File: src/rtl/wb_pipe_stage.sv
// rtl/wb_pipe_stage.sv - pipeline stage register with valid/ready handshake, flush, optional skid entry and stall counter
module wb_pipe_stage #(
    parameter int                WIDTH     = 101,
    parameter int                SKID      = 1,
    parameter int                CNT_W     = 16,
    parameter logic [WIDTH-1:0]  RESET_VAL = '0
) (
    input  logic              clk,
    input  logic              reset,
    input  logic              flush,
    input  logic              in_valid,
    input  logic [WIDTH-1:0]  in_data,
    output logic              in_ready,
    output logic              out_valid,
    output logic [WIDTH-1:0]  out_data,
    input  logic              out_ready,
    output logic [CNT_W-1:0]  stall_cnt
);

    // ST_TWO is only reachable with SKID!=0: in single-entry mode in_ready
    // is low whenever the stage is full and downstream is not draining it.
    typedef enum logic [1:0] {
        ST_EMPTY = 2'd0,
        ST_ONE   = 2'd1,
        ST_TWO   = 2'd2
    } state_t;

    state_t             state_q, state_d;
    logic [WIDTH-1:0]   main_q, main_d;
    logic [WIDTH-1:0]   skid_q, skid_d;
    logic               xfer_in;
    logic               xfer_out;

    // With a skid entry in_ready comes only from the state flops; without
    // one it looks through to out_ready so a full stage can still stream.
    assign in_ready  = (SKID != 0) ? (state_q != ST_TWO)
                                   : (out_ready || (state_q == ST_EMPTY));
    assign out_valid = (state_q != ST_EMPTY);
    assign out_data  = main_q;
    assign xfer_in   = in_valid && in_ready;
    assign xfer_out  = out_valid && out_ready;

    // Next-state and payload steering; flush overrides every other event.
    always_comb begin
        state_d = state_q;
        main_d  = main_q;
        skid_d  = skid_q;
        if (flush) begin
            state_d = ST_EMPTY;
            main_d  = RESET_VAL;
        end else begin
            case (state_q)
                ST_EMPTY: begin
                    if (xfer_in) begin
                        state_d = ST_ONE;
                        main_d  = in_data;
                    end
                end
                ST_ONE: begin
                    if (xfer_in && xfer_out) begin
                        main_d = in_data;
                    end else if (xfer_out) begin
                        state_d = ST_EMPTY;
                    end else if (xfer_in) begin
                        state_d = ST_TWO;
                        skid_d  = in_data;
                    end
                end
                ST_TWO: begin
                    if (xfer_out) begin
                        state_d = ST_ONE;
                        main_d  = skid_q;
                    end
                end
                default: begin
                    state_d = ST_EMPTY;
                end
            endcase
        end
    end

    // State and payload registers; reset drops every held entry at once.
    always_ff @(posedge clk or negedge reset) begin
        if (!reset) begin
            state_q <= ST_EMPTY;
            main_q  <= RESET_VAL;
            skid_q  <= '0;
        end else begin
            state_q <= state_d;
            main_q  <= main_d;
            skid_q  <= skid_d;
        end
    end

    // Count stalled cycles, sticking at all-ones; flush leaves it alone.
    always_ff @(posedge clk or negedge reset) begin
        if (!reset) begin
            stall_cnt <= '0;
        end else if (out_valid && !out_ready && (stall_cnt != {CNT_W{1'b1}})) begin
            stall_cnt <= stall_cnt + CNT_W'(1);
        end
    end

endmodule

File: config.mk
export PLATFORM = asap7
export DESIGN_NAME = wb_pipe_stage
export DESIGN_NICKNAME = d
export VERILOG_FILES = /design/src/rtl/wb_pipe_stage.sv
export SDC_FILE = /design/constraint.sdc
export NUM_CORES = 1
export LEC_CHECK = 0
export BUFFER_PORTS_ARGS = -buffer_cell BUFx3_ASAP7_75t_R
export CORE_UTILIZATION = 62
export CORNER = TC
export CTS_CLUSTER_DIAMETER = 15
export DETAILED_ROUTE_END_ITERATION = 8
export PLACE_DENSITY = 0.93
export RECOVER_POWER = 25
export SLEW_MARGIN = 15
export SYNTH_ARGS = -nofsm -noshare
export SYNTH_HDL_FRONTEND = slang
export SYNTH_SLANG_ARGS = --single-unit
File: constraint.sdc
# times in ps, capacitances in fF
create_clock -name clk -period 520 [get_ports clk]
set_clock_uncertainty 5 [all_clocks]
set_input_delay 104 -clock clk [delete_from_list [all_inputs] [get_ports clk]]
set_output_delay 104 -clock clk [all_outputs]
set_load 0.5 [all_outputs]
==> impl_metrics.py, run 1 <==
metrics = {
    "run_status": {
        "status": "finished with violations",
        "violations": "slew limit",
    },
    "power": {
        "p_seq_share_pct": 43.3,
        "p_comb_share_pct": 27.3,
        "p_sw_mw": 0.405,
        "leakagePower_nw": 151,
        "p_int_mw": 0.998,
        "swShare_pct": 28.9,
        "pwr-share-clk_pct": 29.3,
        "ir_worst_vdd_v": 0.00454,
        "powerDensity_mw_per_mm2": 6910,
    },
    "synth": {
        "ys_seq_area_share_pct": 48.7,
        "synthSimpleGateAreaFrac_pct": 12.1,
        "synthCells": 1216,
        "syn_avg_cell_area_um2": 0.141,
        "synth_adder_area_share_pct": 0,
        "synth-xor-area-share_pct": 1.12,
        "netlist_area_um2": 171,
        "synth_compound_area_share_pct": 26.2,
        "synthDistinctLibCells": 29,
        "synth_seq_cells": 220,
        "synth_comb_area_leader": "compound AO/OA/AOI/OAI gates",
        "yosys_warnings": 1,
    },
    "clock_network": {
        "cts_hold_buffers": 0,
        "root_buffer": "BUFx4",
        "cts-resized-gates": 0,
        "cts_tree": "built",
        "insertion_delay_ps": 98,
        "h-tree-depth": 1,
        "cts_made_buffers": 26,
        "ctsLongestPathBuffers": 3,
        "cts.clk_slew.worst_paths_ps": 16,
        "clock_sink_count": 220,
        "cts_setup_buffers": 0,
    },
    "floorplan": {
        "fp-row-count": 61,
        "io_pins": 225,
        "die_y_um": 18.6,
        "die_w_um": 18.6,
        "core-area_um2": 273,
        "initial_core_util_pct": 62.8,
        "dieArea_um2": 347,
    },
    "global_route": {
        "grt_max_degree": 98,
        "grt_pass1_wl_mm": 5.85,
        "grt.total_usage_pct": 12.7,
        "grt_pass1_vias": 11800,
        "overflow": 0,
    },
    "finish": {
        "antennaDiodeCount": 0,
        "nFillCells": 1284,
        "syn2layout_area_growth_pct": 18.4,
        "drive_gt1_share_pct": 43.7,
        "final_nets": 1709,
        "final_util_pct": 74.4,
    },
    "flow_run": {
        "drv_cap": 0,
    },
    "timing": {
        "slew_viol_final": 98,
        "slew_headroom_pct": -34.1,
        "hold_viol": 0,
        "worst_slack_ps": 113,
        "fin_crit_ps": 407,
        "setup_violations": 0,
        "fmax_mhz": 2460,
        "fin_crit_sh_pct": 78.2,
        "tightestPinTransition_ps": 429,
        "setup_tns_ps": 0,
        "rsz0062_at_grt": "no",
    },
    "worst_setup_path": {
        "rr_worst_depth": 5,
        "reg2reg_setup_slack_ps": 129,
        "critPathMaxFanout": 34,
        "critical_path.max_stage_delay_ps": 82,
        "critPathLaunchType": "flop",
        "crit_arrival_ps": 298,
        "cpMostUsedCell": "BUFx3",
        "r2r-end": "out_data[64]$_DFFE_PN0P_",
        "cp-endpoint": "in_ready",
        "r2r_start": "state_q[1]$_DFFE_PN0P_",
        "startpoint": "state_q[0]$_DFFE_PN0P_",
        "crit_type": "flop to output port",
        "crit_required_ps": 411,
        "path_cells": "BUFx3 -> NAND2x1 -> BUFx3",
        "cp-end-kind": "output port",
        "cpMaxStageDelayCell": "DFFASRHQNx1",
    },
    "drt": {
        "vias": 12600,
        "drtIter0Drc": 375,
        "drt_pre_antenna_iters": 4,
        "antenna_left": 0,
        "drc": 0,
        "post_drt_wl_per_cell_um": 2.12,
        "via_per_inst": 7.24,
        "totalWireLength_mm": 3.70,
    },
    "min_path": {
        "hold_class": "primary input to flop",
        "hold_path_startpoint": "flush",
    },
    "place": {
        "dp.final_hpwl_mm": 2.38,
        "io_buffer_count": 224,
        "pre_cts_ws_ps": 132,
        "gp_congestion": 0.549,
    },
}
registers in the layout, summed over array words and instances, names as in the netlist:
register   count
out_data     101
skid_q       101
stall_cnt     16
state_q        2
cell type report:
type	instances	area [um2]	area share, %
multi-input cells	669	67.5	33.3
clock inverters	1	0.0875	0.0431
repair buffers	244	22.4	11.0
clock buffers	47	6.71	3.30
flip-flops and latches	220	83.4	41.1
well taps	122	3.56	1.75
tie cells	220	9.62	4.74
inverters	222	9.78	4.82
worst max-delay path: cells and delay by family (launching register included):
| kind | cells | cell delay (ps) |
|---|---|---|
| buffers and inverters | 2 | 82 |
| flip-flops | 1 | 82 |
| AND/OR/NAND/NOR | 1 | 33 |
cells in the mapped netlist (all sizes together):
cell type / count / share of area [%]
XNOR2: 12 / 1.1
AND3: 102 / 5.2
INV: 222 / 5.7
AO22: 1 / 0.077
TIEHI: 1 / 0.026
AND2: 3 / 0.15
OR4: 8 / 0.48
OR2: 3 / 0.20
BUF: 104 / 6.3
NAND2: 105 / 5.4
DFFASRHQN: 220 / 49
AOI21: 3 / 0.20
OA211: 102 / 6.9
NOR3: 1 / 0.094
AO21: 110 / 6.4
OA21: 203 / 12
OAI21: 1 / 0.068
AO221: 1 / 0.085
AOI211: 2 / 0.20
OR3: 6 / 0.31
AOI221: 1 / 0.12
NOR2: 3 / 0.15
OR5: 2 / 0.14
per-stage QoR:
step | instance area, um2 | total power, mW | cells | hold WS (ps)
after detailed placement | 196 | 0.996 | 1695 | 59.6
after CTS | 203 | 1.40 | 1743 | 14.1
after global routing | 203 | 1.44 | 1745 | 11.1
after global placement | 196 | 0.987 | 1695 | 57.1
final | 203 | 1.40 | 1745 | 16.4
after floorplan | 181 | 0.894 | 1435 | 54.7
power by group through the flow:
| stage | Clock, mW | Combinational (mW) | Sequential [mW] |
|---|---|---|---|
| after floorplan | 0 | 0.287 | 0.607 |
| after global placement | 0 | 0.373 | 0.614 |
| after detailed placement | 0 | 0.380 | 0.615 |
| after CTS | 0.413 | 0.382 | 0.607 |
| after global routing | 0.429 | 0.402 | 0.613 |
| final | 0.412 | 0.383 | 0.608 |
worst min path at each step:
stage	cells after the start	to
final	2	state_q[1]$_DFFE_PN0P_
after detailed placement	1	stall_cnt[10]$_DFFE_PN0P_
after global routing	2	state_q[1]$_DFFE_PN0P_
after floorplan	1	stall_cnt[10]$_DFFE_PN0P_
after global placement	1	stall_cnt[10]$_DFFE_PN0P_
after CTS	2	state_q[1]$_DFFE_PN0P_
cells in the final DEF, fill, tap and decap left out, types with 3 or more instances in the layout:
cell         Yosys  final
TIEHIx1          1    220
BUFx2           68     16
AND2x2           3      3
BUFx8            0     30
BUFx3            8    234
OA21x2         203    203
AO21x2          90     90
AO21x1          20     20
NAND2x1        105    105
NOR2x1           3      3
INVx1          222    219
XNOR2x2         12     12
BUFx4            0      3
OR4x1            8      8
AND3x1         102    102
BUFx6f          18      4
OR3x1            6      6
AOI21x1          3      3
OA211x2        102    102
DFFASRHQNx1    220    220
logic make-up after synthesis:
group / after synthesis
buffers and inverters: 326
other: 1
DFF: 220
and+or+nand+nor: 233
AOI/OAI and AO/OA: 424
xor gates and xnor gates: 12
routing by layer:
layer	part of all wire, %	global-route usage (%)	vias to the layer above	wire (um)
M1	-	-	4557	-
M2	31	29.3	6778	1140
M3	50	26.6	1124	1860
M4	15	3.49	169	549
M5	4.1	3.17	0	151
M6	0	0	0	0
M7	0	0	-	0
No activity file was read; power rests on OpenSTA's default activity.
==> inputs of run 2 (changes only) <==
--- a/config.mk
+++ b/config.mk
@@ -5,12 +5,13 @@
 export SDC_FILE = /design/constraint.sdc
 export NUM_CORES = 1
 export LEC_CHECK = 0
+export ABC_AREA = 1
 export BUFFER_PORTS_ARGS = -buffer_cell BUFx3_ASAP7_75t_R
-export CORE_UTILIZATION = 62
+export CORE_UTILIZATION = 58
 export CORNER = TC
 export CTS_CLUSTER_DIAMETER = 15
 export DETAILED_ROUTE_END_ITERATION = 8
-export PLACE_DENSITY = 0.93
+export PLACE_DENSITY = 0.88
 export RECOVER_POWER = 25
 export SLEW_MARGIN = 15
 export SYNTH_ARGS = -nofsm -noshare
==> constraint.sdc (replaced) <==
# times in ps, capacitances in fF
create_clock -name clk -period 380 [get_ports clk]
set_clock_uncertainty 5 [all_clocks]
set_input_delay 76 -clock clk [delete_from_list [all_inputs] [get_ports clk]]
set_output_delay 76 -clock clk [all_outputs]
set_load 0.5 [all_outputs]
==> impl_metrics.py, run 2 <==
metrics = {
    "timing": {
        "tightestPinTransition_ps": 274,
        "fmax_mhz": 2690,
        "hold_viol": 0,
        "fin_crit_sh_pct": 97.7,
        "whs_ps": 7.19,
        "setup_tns_ps": 0,
        "worst_slack_ps": 8.82,
        "slew_headroom_pct": 14.5,
        "rsz0062_at_grt": "no",
        "slew_viol_final": 0,
        "fin_crit_ps": 371,
        "setup_violations": 0,
    },
    "finish": {
        "final_util_pct": 72.9,
        "nFillCells": 1366,
        "final_cell_mix": "BUFx3, DFFASRHQNx1, TIEHIx1",
        "final_nets": 1865,
        "syn2layout_area_growth_pct": 23.6,
        "multiInputGateArea_um2": 85.8,
        "layout_commonest_cell": "BUFx3",
        "antennaDiodeCount": 0,
        "drive_gt1_share_pct": 23.9,
        "seqCellArea_um2": 83.4,
    },
    "global_route": {
        "overflow": 0,
        "grt_pass1_vias": 12300,
        "grt.total_usage_pct": 11.5,
        "grt_max_degree": 111,
        "grt_pass1_wl_mm": 6.08,
    },
    "flow_run": {
        "drv_cap": 0,
    },
    "drt": {
        "antenna_left": 0,
        "via_per_inst": 6.88,
        "drt-m2-wl_mm": 1.25,
        "drtIter0Drc": 368,
        "vias": 13100,
        "wl_m3_mm": 1.87,
        "wl_m4_um": 447,
        "post_drt_wl_per_cell_um": 1.95,
        "drt_pre_antenna_iters": 3,
        "drc": 0,
        "totalWireLength_mm": 3.72,
        "top_layer": "M5",
    },
    "clock_network": {
        "cts-resized-gates": 0,
        "clock_sink_count": 220,
        "cts_tree": "built",
        "root_buffer": "BUFx4",
        "cts.clk_slew.worst_paths_ps": 15,
        "ctsLongestPathBuffers": 3,
        "insertion_delay_ps": 98,
        "h-tree-depth": 1,
        "cts_made_buffers": 27,
    },
    "synth": {
        "syn_avg_cell_area_um2": 0.146,
        "synthCells": 1257,
        "synth_most_common_cell": "DFFASRHQNx1",
        "synthArstFlopShare_pct": 100,
        "yosysTopAreaCellShare_pct": 45.4,
        "yosys-top-cells-count": "DFFASRHQNx1, AO21x1, INVx1, NAND2x1, NOR2x1",
        "synth_seq_cells": 220,
        "yosys_warnings": 1,
        "dominantRegCellSynth": "DFFASRHQNx1",
        "synthDistinctLibCells": 26,
        "ys_seq_area_share_pct": 45.4,
        "yosys.area.top_type": "DFFASRHQNx1",
        "netlist_area_um2": 184,
        "synth_area_leaders": "DFFASRHQNx1, AO21x1, NAND3x1, AOI21x1, OAI21x1",
    },
    "power": {
        "p_sw_mw": 0.794,
        "powerDensity_mw_per_mm2": 10500,
        "swShare_pct": 33.3,
        "p_seq_share_pct": 43.7,
        "leakagePower_nw": 154,
        "ir_worst_vdd_v": 0.00331,
        "p_int_mw": 1.59,
        "power_mw": 2.38,
        "p_comb_share_pct": 31.2,
        "pwr-share-clk_pct": 25.1,
    },
    "floorplan": {
        "io_pins": 225,
        "fp-row-count": 65,
        "die_w_um": 19.8,
        "die_y_um": 19.8,
        "dieArea_um2": 392,
        "initial_core_util_pct": 59.0,
        "core-area_um2": 312,
    },
    "worst_setup_path": {
        "rr_worst_depth": 7,
        "cp-end-kind": "flop",
        "crit_arrival_ps": 454,
        "r2r_start": "state_q[1]$_DFFE_PN0P_",
        "r2r-end": "out_data[17]$_DFFE_PN0P_",
        "critPathLaunchType": "flop",
        "crit_type": "flop to flop",
        "crit_required_ps": 463,
        "critPathMaxFanout": 93,
        "reg2reg_setup_slack_ps": 9,
    },
    "place": {
        "dp.final_hpwl_mm": 2.42,
        "gp_congestion": 0.555,
        "io_buffer_count": 224,
        "pre_cts_ws_ps": 61.8,
    },
    "min_path": {
        "whs_path_depth": 4,
        "whs_endpoint": "state_q[1]$_DFFE_PN0P_",
        "hold_class": "primary input to flop",
        "hold_path_startpoint": "flush",
    },
    "run_status": {
        "status": "finished, final reports clean",
    },
}
-- run 2: cell count changes after synthesis, moves of 11 or more --
cell,before,now
OA21x2,203,2
AO21x1,20,202
NOR2x1,3,125
OAI21x1,1,112
AOI21x1,3,112
NAND3x1,0,104
OA211x2,102,0
AND3x1,102,1
INVx1,222,127
AO21x2,90,1
NAND2x1,105,125
BUFx3,8,26
XNOR2x2,12,0
BUFx2,68,57
-- run 2: power by group through the flow --
stage	Combinational (mW)	Sequential (mW)	Clock, mW
final	0.744	1.04	0.599
after global routing	0.780	1.05	0.626
after CTS	0.742	1.04	0.602
after detailed placement	0.719	1.05	0
after global placement	0.705	1.05	0
after floorplan	0.542	1.03	0
-- run 2: worst max path at each step --
stage / from / endpoint / slack, ps / cells past startpoint
after floorplan: state_q[0]$_DFFE_PN0P_ / in_ready / 90 / 5
after global placement: flush / out_data[15]$_DFFE_PN0P_ / 70 / 8
after detailed placement: flush / out_data[30]$_DFFE_PN0P_ / 62 / 8
after CTS: state_q[1]$_DFFE_PN0P_ / in_ready / 7 / 4
after global routing: state_q[0]$_DFFE_PN0P_ / in_ready / 4 / 5
final: state_q[1]$_DFFE_PN0P_ / out_data[17]$_DFFE_PN0P_ / 9 / 7
-- run 2: logic make-up (layout without fill, tap and decap cells) --
group | count (synthesis) | after routing | synth area share [%]
compound gates | 430 | 430 | 24.1
xor+xnor | 6 | 6 | 0.523
buf+inv | 230 | 534 | 7.95
flops | 220 | 220 | 45.4
other cells | 1 | 220 | 0.0238
simple gates | 370 | 370 | 22.1
-- run 2: what timing repair did --
item | in CTS | in global routing
setup buffers | 1 | 1
hold buffers | 103 | 1
hold endpoints to repair | 151 | 1
pin swaps | 0 | 0
setup endpoints to repair | 1 | 1
-- run 2: worst max-delay path, stage by stage (launching register included) --
cell and delay, ps:
DFFASRHQNx1 67, BUFx3 29, NAND2x2 13, AOI21x1 24
AOI21x1 28, BUFx24 41, NAND3x1 66, NAND2x1 15
-- run 2: routing by layer --
| layer | vias to the layer above | GRT usage, % |
|---|---|---|
| M7 | - | 0 |
| M1 | 4885 | - |
| M5 | 0 | 2.43 |
| M6 | 0 | 0 |
| M3 | 927 | 23.8 |
| M4 | 158 | 2.88 |
| M2 | 7171 | 27.2 |
-- run 2: final cells by class --
| cell class | count | share of cell area, % |
|---|---|---|
| clock buffers | 47 | 3.11 |
| clock inverters | 3 | 0.103 |
| inverters | 129 | 2.51 |
| multi-input cells | 806 | 37.8 |
| flip-flops and latches | 220 | 36.7 |
| well taps | 130 | 1.67 |
| tie cells | 220 | 4.24 |
| repair buffers | 355 | 13.9 |
-- run 2: through the flow --
stage	cell area, um2	instances
floorplan	193	1476
global placement	212	1754
detailed placement	212	1754
CTS	227	1908
global route	227	1910
finish	227	1910
==> inputs of run 3 (changes only) <==
--- a/config.mk
+++ b/config.mk
@@ -11,6 +11,7 @@
 export CORNER = TC
 export CTS_CLUSTER_DIAMETER = 15
 export DETAILED_ROUTE_END_ITERATION = 8
+export MAX_ROUTING_LAYER = M5
 export PLACE_DENSITY = 0.88
 export RECOVER_POWER = 25
 export SLEW_MARGIN = 15
==> impl_metrics.py, run 3 (same netlist as run 2, synthesis figures left out) <==
metrics = {
    "power": {
        "p_int_mw": 1.57,
        "swShare_pct": 33.3,
        "power_mw": 2.36,
        "p_seq_share_pct": 44.2,
        "ir_worst_vdd_v": 0.00320,
        "pwr-share-clk_pct": 24.3,
        "p_comb_share_pct": 31.5,
        "p_sw_mw": 0.787,
        "powerDensity_mw_per_mm2": 10400,
        "leakagePower_nw": 154,
    },
    "floorplan": {
        "dieArea_um2": 392,
        "io_pins": 225,
        "initial_core_util_pct": 59.0,
        "core-area_um2": 312,
        "fp-row-count": 65,
        "die_w_um": 19.8,
        "die_y_um": 19.8,
    },
    "min_path": {
        "whs_path_depth": 4,
        "hold_class": "primary input to flop",
        "hold_path_startpoint": "flush",
    },
    "timing": {
        "setup_tns_ps": -1.63,
        "setup_violations": 1,
        "slew_headroom_pct": 9.57,
        "worst_slack_ps": -1.63,
        "hold_viol": 0,
        "rsz0062_at_grt": "no",
        "fin_crit_sh_pct": 100,
        "slew_viol_final": 0,
        "fmax_mhz": 2620,
        "tightestPinTransition_ps": 289,
        "fin_crit_ps": 382,
    },
    "place": {
        "gp_congestion": 0.601,
        "pre_cts_ws_ps": 63.2,
        "dp.final_hpwl_mm": 2.39,
        "io_buffer_count": 224,
    },
    "flow_run": {
        "drv_cap": 0,
    },
    "clock_network": {
        "ctsLongestPathBuffers": 3,
        "h-tree-depth": 1,
        "insertion_delay_ps": 100,
        "root_buffer": "BUFx4",
        "cts_tree": "built",
        "cts-resized-gates": 0,
        "clock_sink_count": 220,
        "cts.clk_slew.worst_paths_ps": 16,
        "cts_made_buffers": 27,
    },
    "global_route": {
        "grt.total_usage_pct": 15.0,
        "grt_pass1_wl_mm": 6.04,
        "overflow": 0,
        "grt_pass1_vias": 12400,
        "grt_max_degree": 111,
    },
    "finish": {
        "seqCellArea_um2": 83.4,
        "antennaDiodeCount": 0,
        "layout_commonest_cell": "BUFx3",
        "nFillCells": 1390,
        "final_nets": 1864,
        "drive_gt1_share_pct": 23.8,
        "multiInputGateArea_um2": 85.8,
        "syn2layout_area_growth_pct": 23.5,
        "final_cell_mix": "BUFx3, DFFASRHQNx1, TIEHIx1",
    },
    "worst_setup_path": {
        "critPathLaunchType": "flop",
        "rr_worst_depth": 7,
        "startpoint": "state_q[0]$_DFFE_PN0P_",
        "crit_arrival_ps": 451,
        "crit_required_ps": 450,
        "crit_type": "flop to flop",
        "cp-end-kind": "flop",
        "critPathMaxFanout": 110,
        "r2r_start": "state_q[0]$_DFFE_PN0P_",
    },
    "drt": {
        "via_per_inst": 6.85,
        "drt_pre_antenna_iters": 4,
        "antenna_left": 0,
        "vias": 13100,
        "totalWireLength_mm": 3.70,
        "drtIter0Drc": 447,
        "drc": 0,
        "post_drt_wl_per_cell_um": 1.94,
    },
    "run_status": {
        "status": "finished with violations",
        "violations": "setup timing",
    },
}
[run 3: cell count changes in the layout (fill, tap and decap cells not counted)]
| cell | change |
|---|---|
| BUFx24 | +1 |
| BUFx8 | -1 |
| BUFx2 | +3 |
| BUFx10 | -1 |
| INVx4 | -1 |
| BUFx3 | -4 |
[run 3: critical path, cell delays in order (launching register included)]
cell and delay [ps]:
DFFASRHQNx1 66, BUFx3 30, NAND2x2 16, AOI21x1 21
AND2x2 40, BUFx24 39, NOR2x1 32, AO21x1 24
[run 3: layout make-up]
type / instances / share of cell area [%]
Clock buffer: 46 / 2.98
Clock inverter: 2 / 0.0642
Inverter: 129 / 2.51
Multi-Input combinational cell: 806 / 37.8
Sequential cell: 220 / 36.7
Tap cell: 130 / 1.67
Tie cell: 220 / 4.24
Timing Repair Buffer: 354 / 14.0
[run 3: final timing paths]
check | to | slack, ps
setup reg to reg | skid_q[19]$_DFFE_PN0P_ | -2
min in group asynchronous | out_data[39]$_DFFE_PN0P_ | 18
hold reg to reg | stall_cnt[15]$_DFFE_PN0P_ | 57
hold / removal | state_q[1]$_DFFE_PN0P_ | 6
setup / recovery | skid_q[19]$_DFFE_PN0P_ | -2
max in group asynchronous | out_data[61]$_DFFE_PN0P_ | 187
[run 3: per-stage QoR]
stage	hold WS (ps)	util [%]	instance area [um2]	cells
2_1_floorplan	49.8	-	193	1476
3_3_place_gp	56.5	68.2	213	1752
3_5_place_dp	56.9	68.2	213	1752
4_1_cts	2.98	72.9	227	1907
5_1_grt	0.826	72.8	227	1907
6_report	5.87	72.8	227	1907
[run 3: power by group through the flow]
stage                     clock network [mW]  registers [mW]  logic [mW]
final                                  0.574            1.04       0.745
after global routing                   0.602            1.05       0.781
after CTS                              0.577            1.04       0.743
after detailed placement                   0            1.05       0.719
after global placement                     0            1.05       0.705
after floorplan                            0            1.03       0.542
[run 3: metal layers]
metal	GRT usage [%]	share of wire, %	wire, um	vias to the layer above
M1	-	-	-	4881
M2	27.1	34	1250	7077
M3	23.6	50	1840	932
M4	2.50	11	423	165
M5	3.02	4.7	172	0
M6	-	0	0	0
M7	-	0	0	-
[run 3: timing repair]
item | 4_1_cts | 5_1_grt
hold endpoints to repair | 155 | 0
hold buffers | 106 | 0
setup endpoints to repair | 1 | 0
setup buffers | 1 | 0
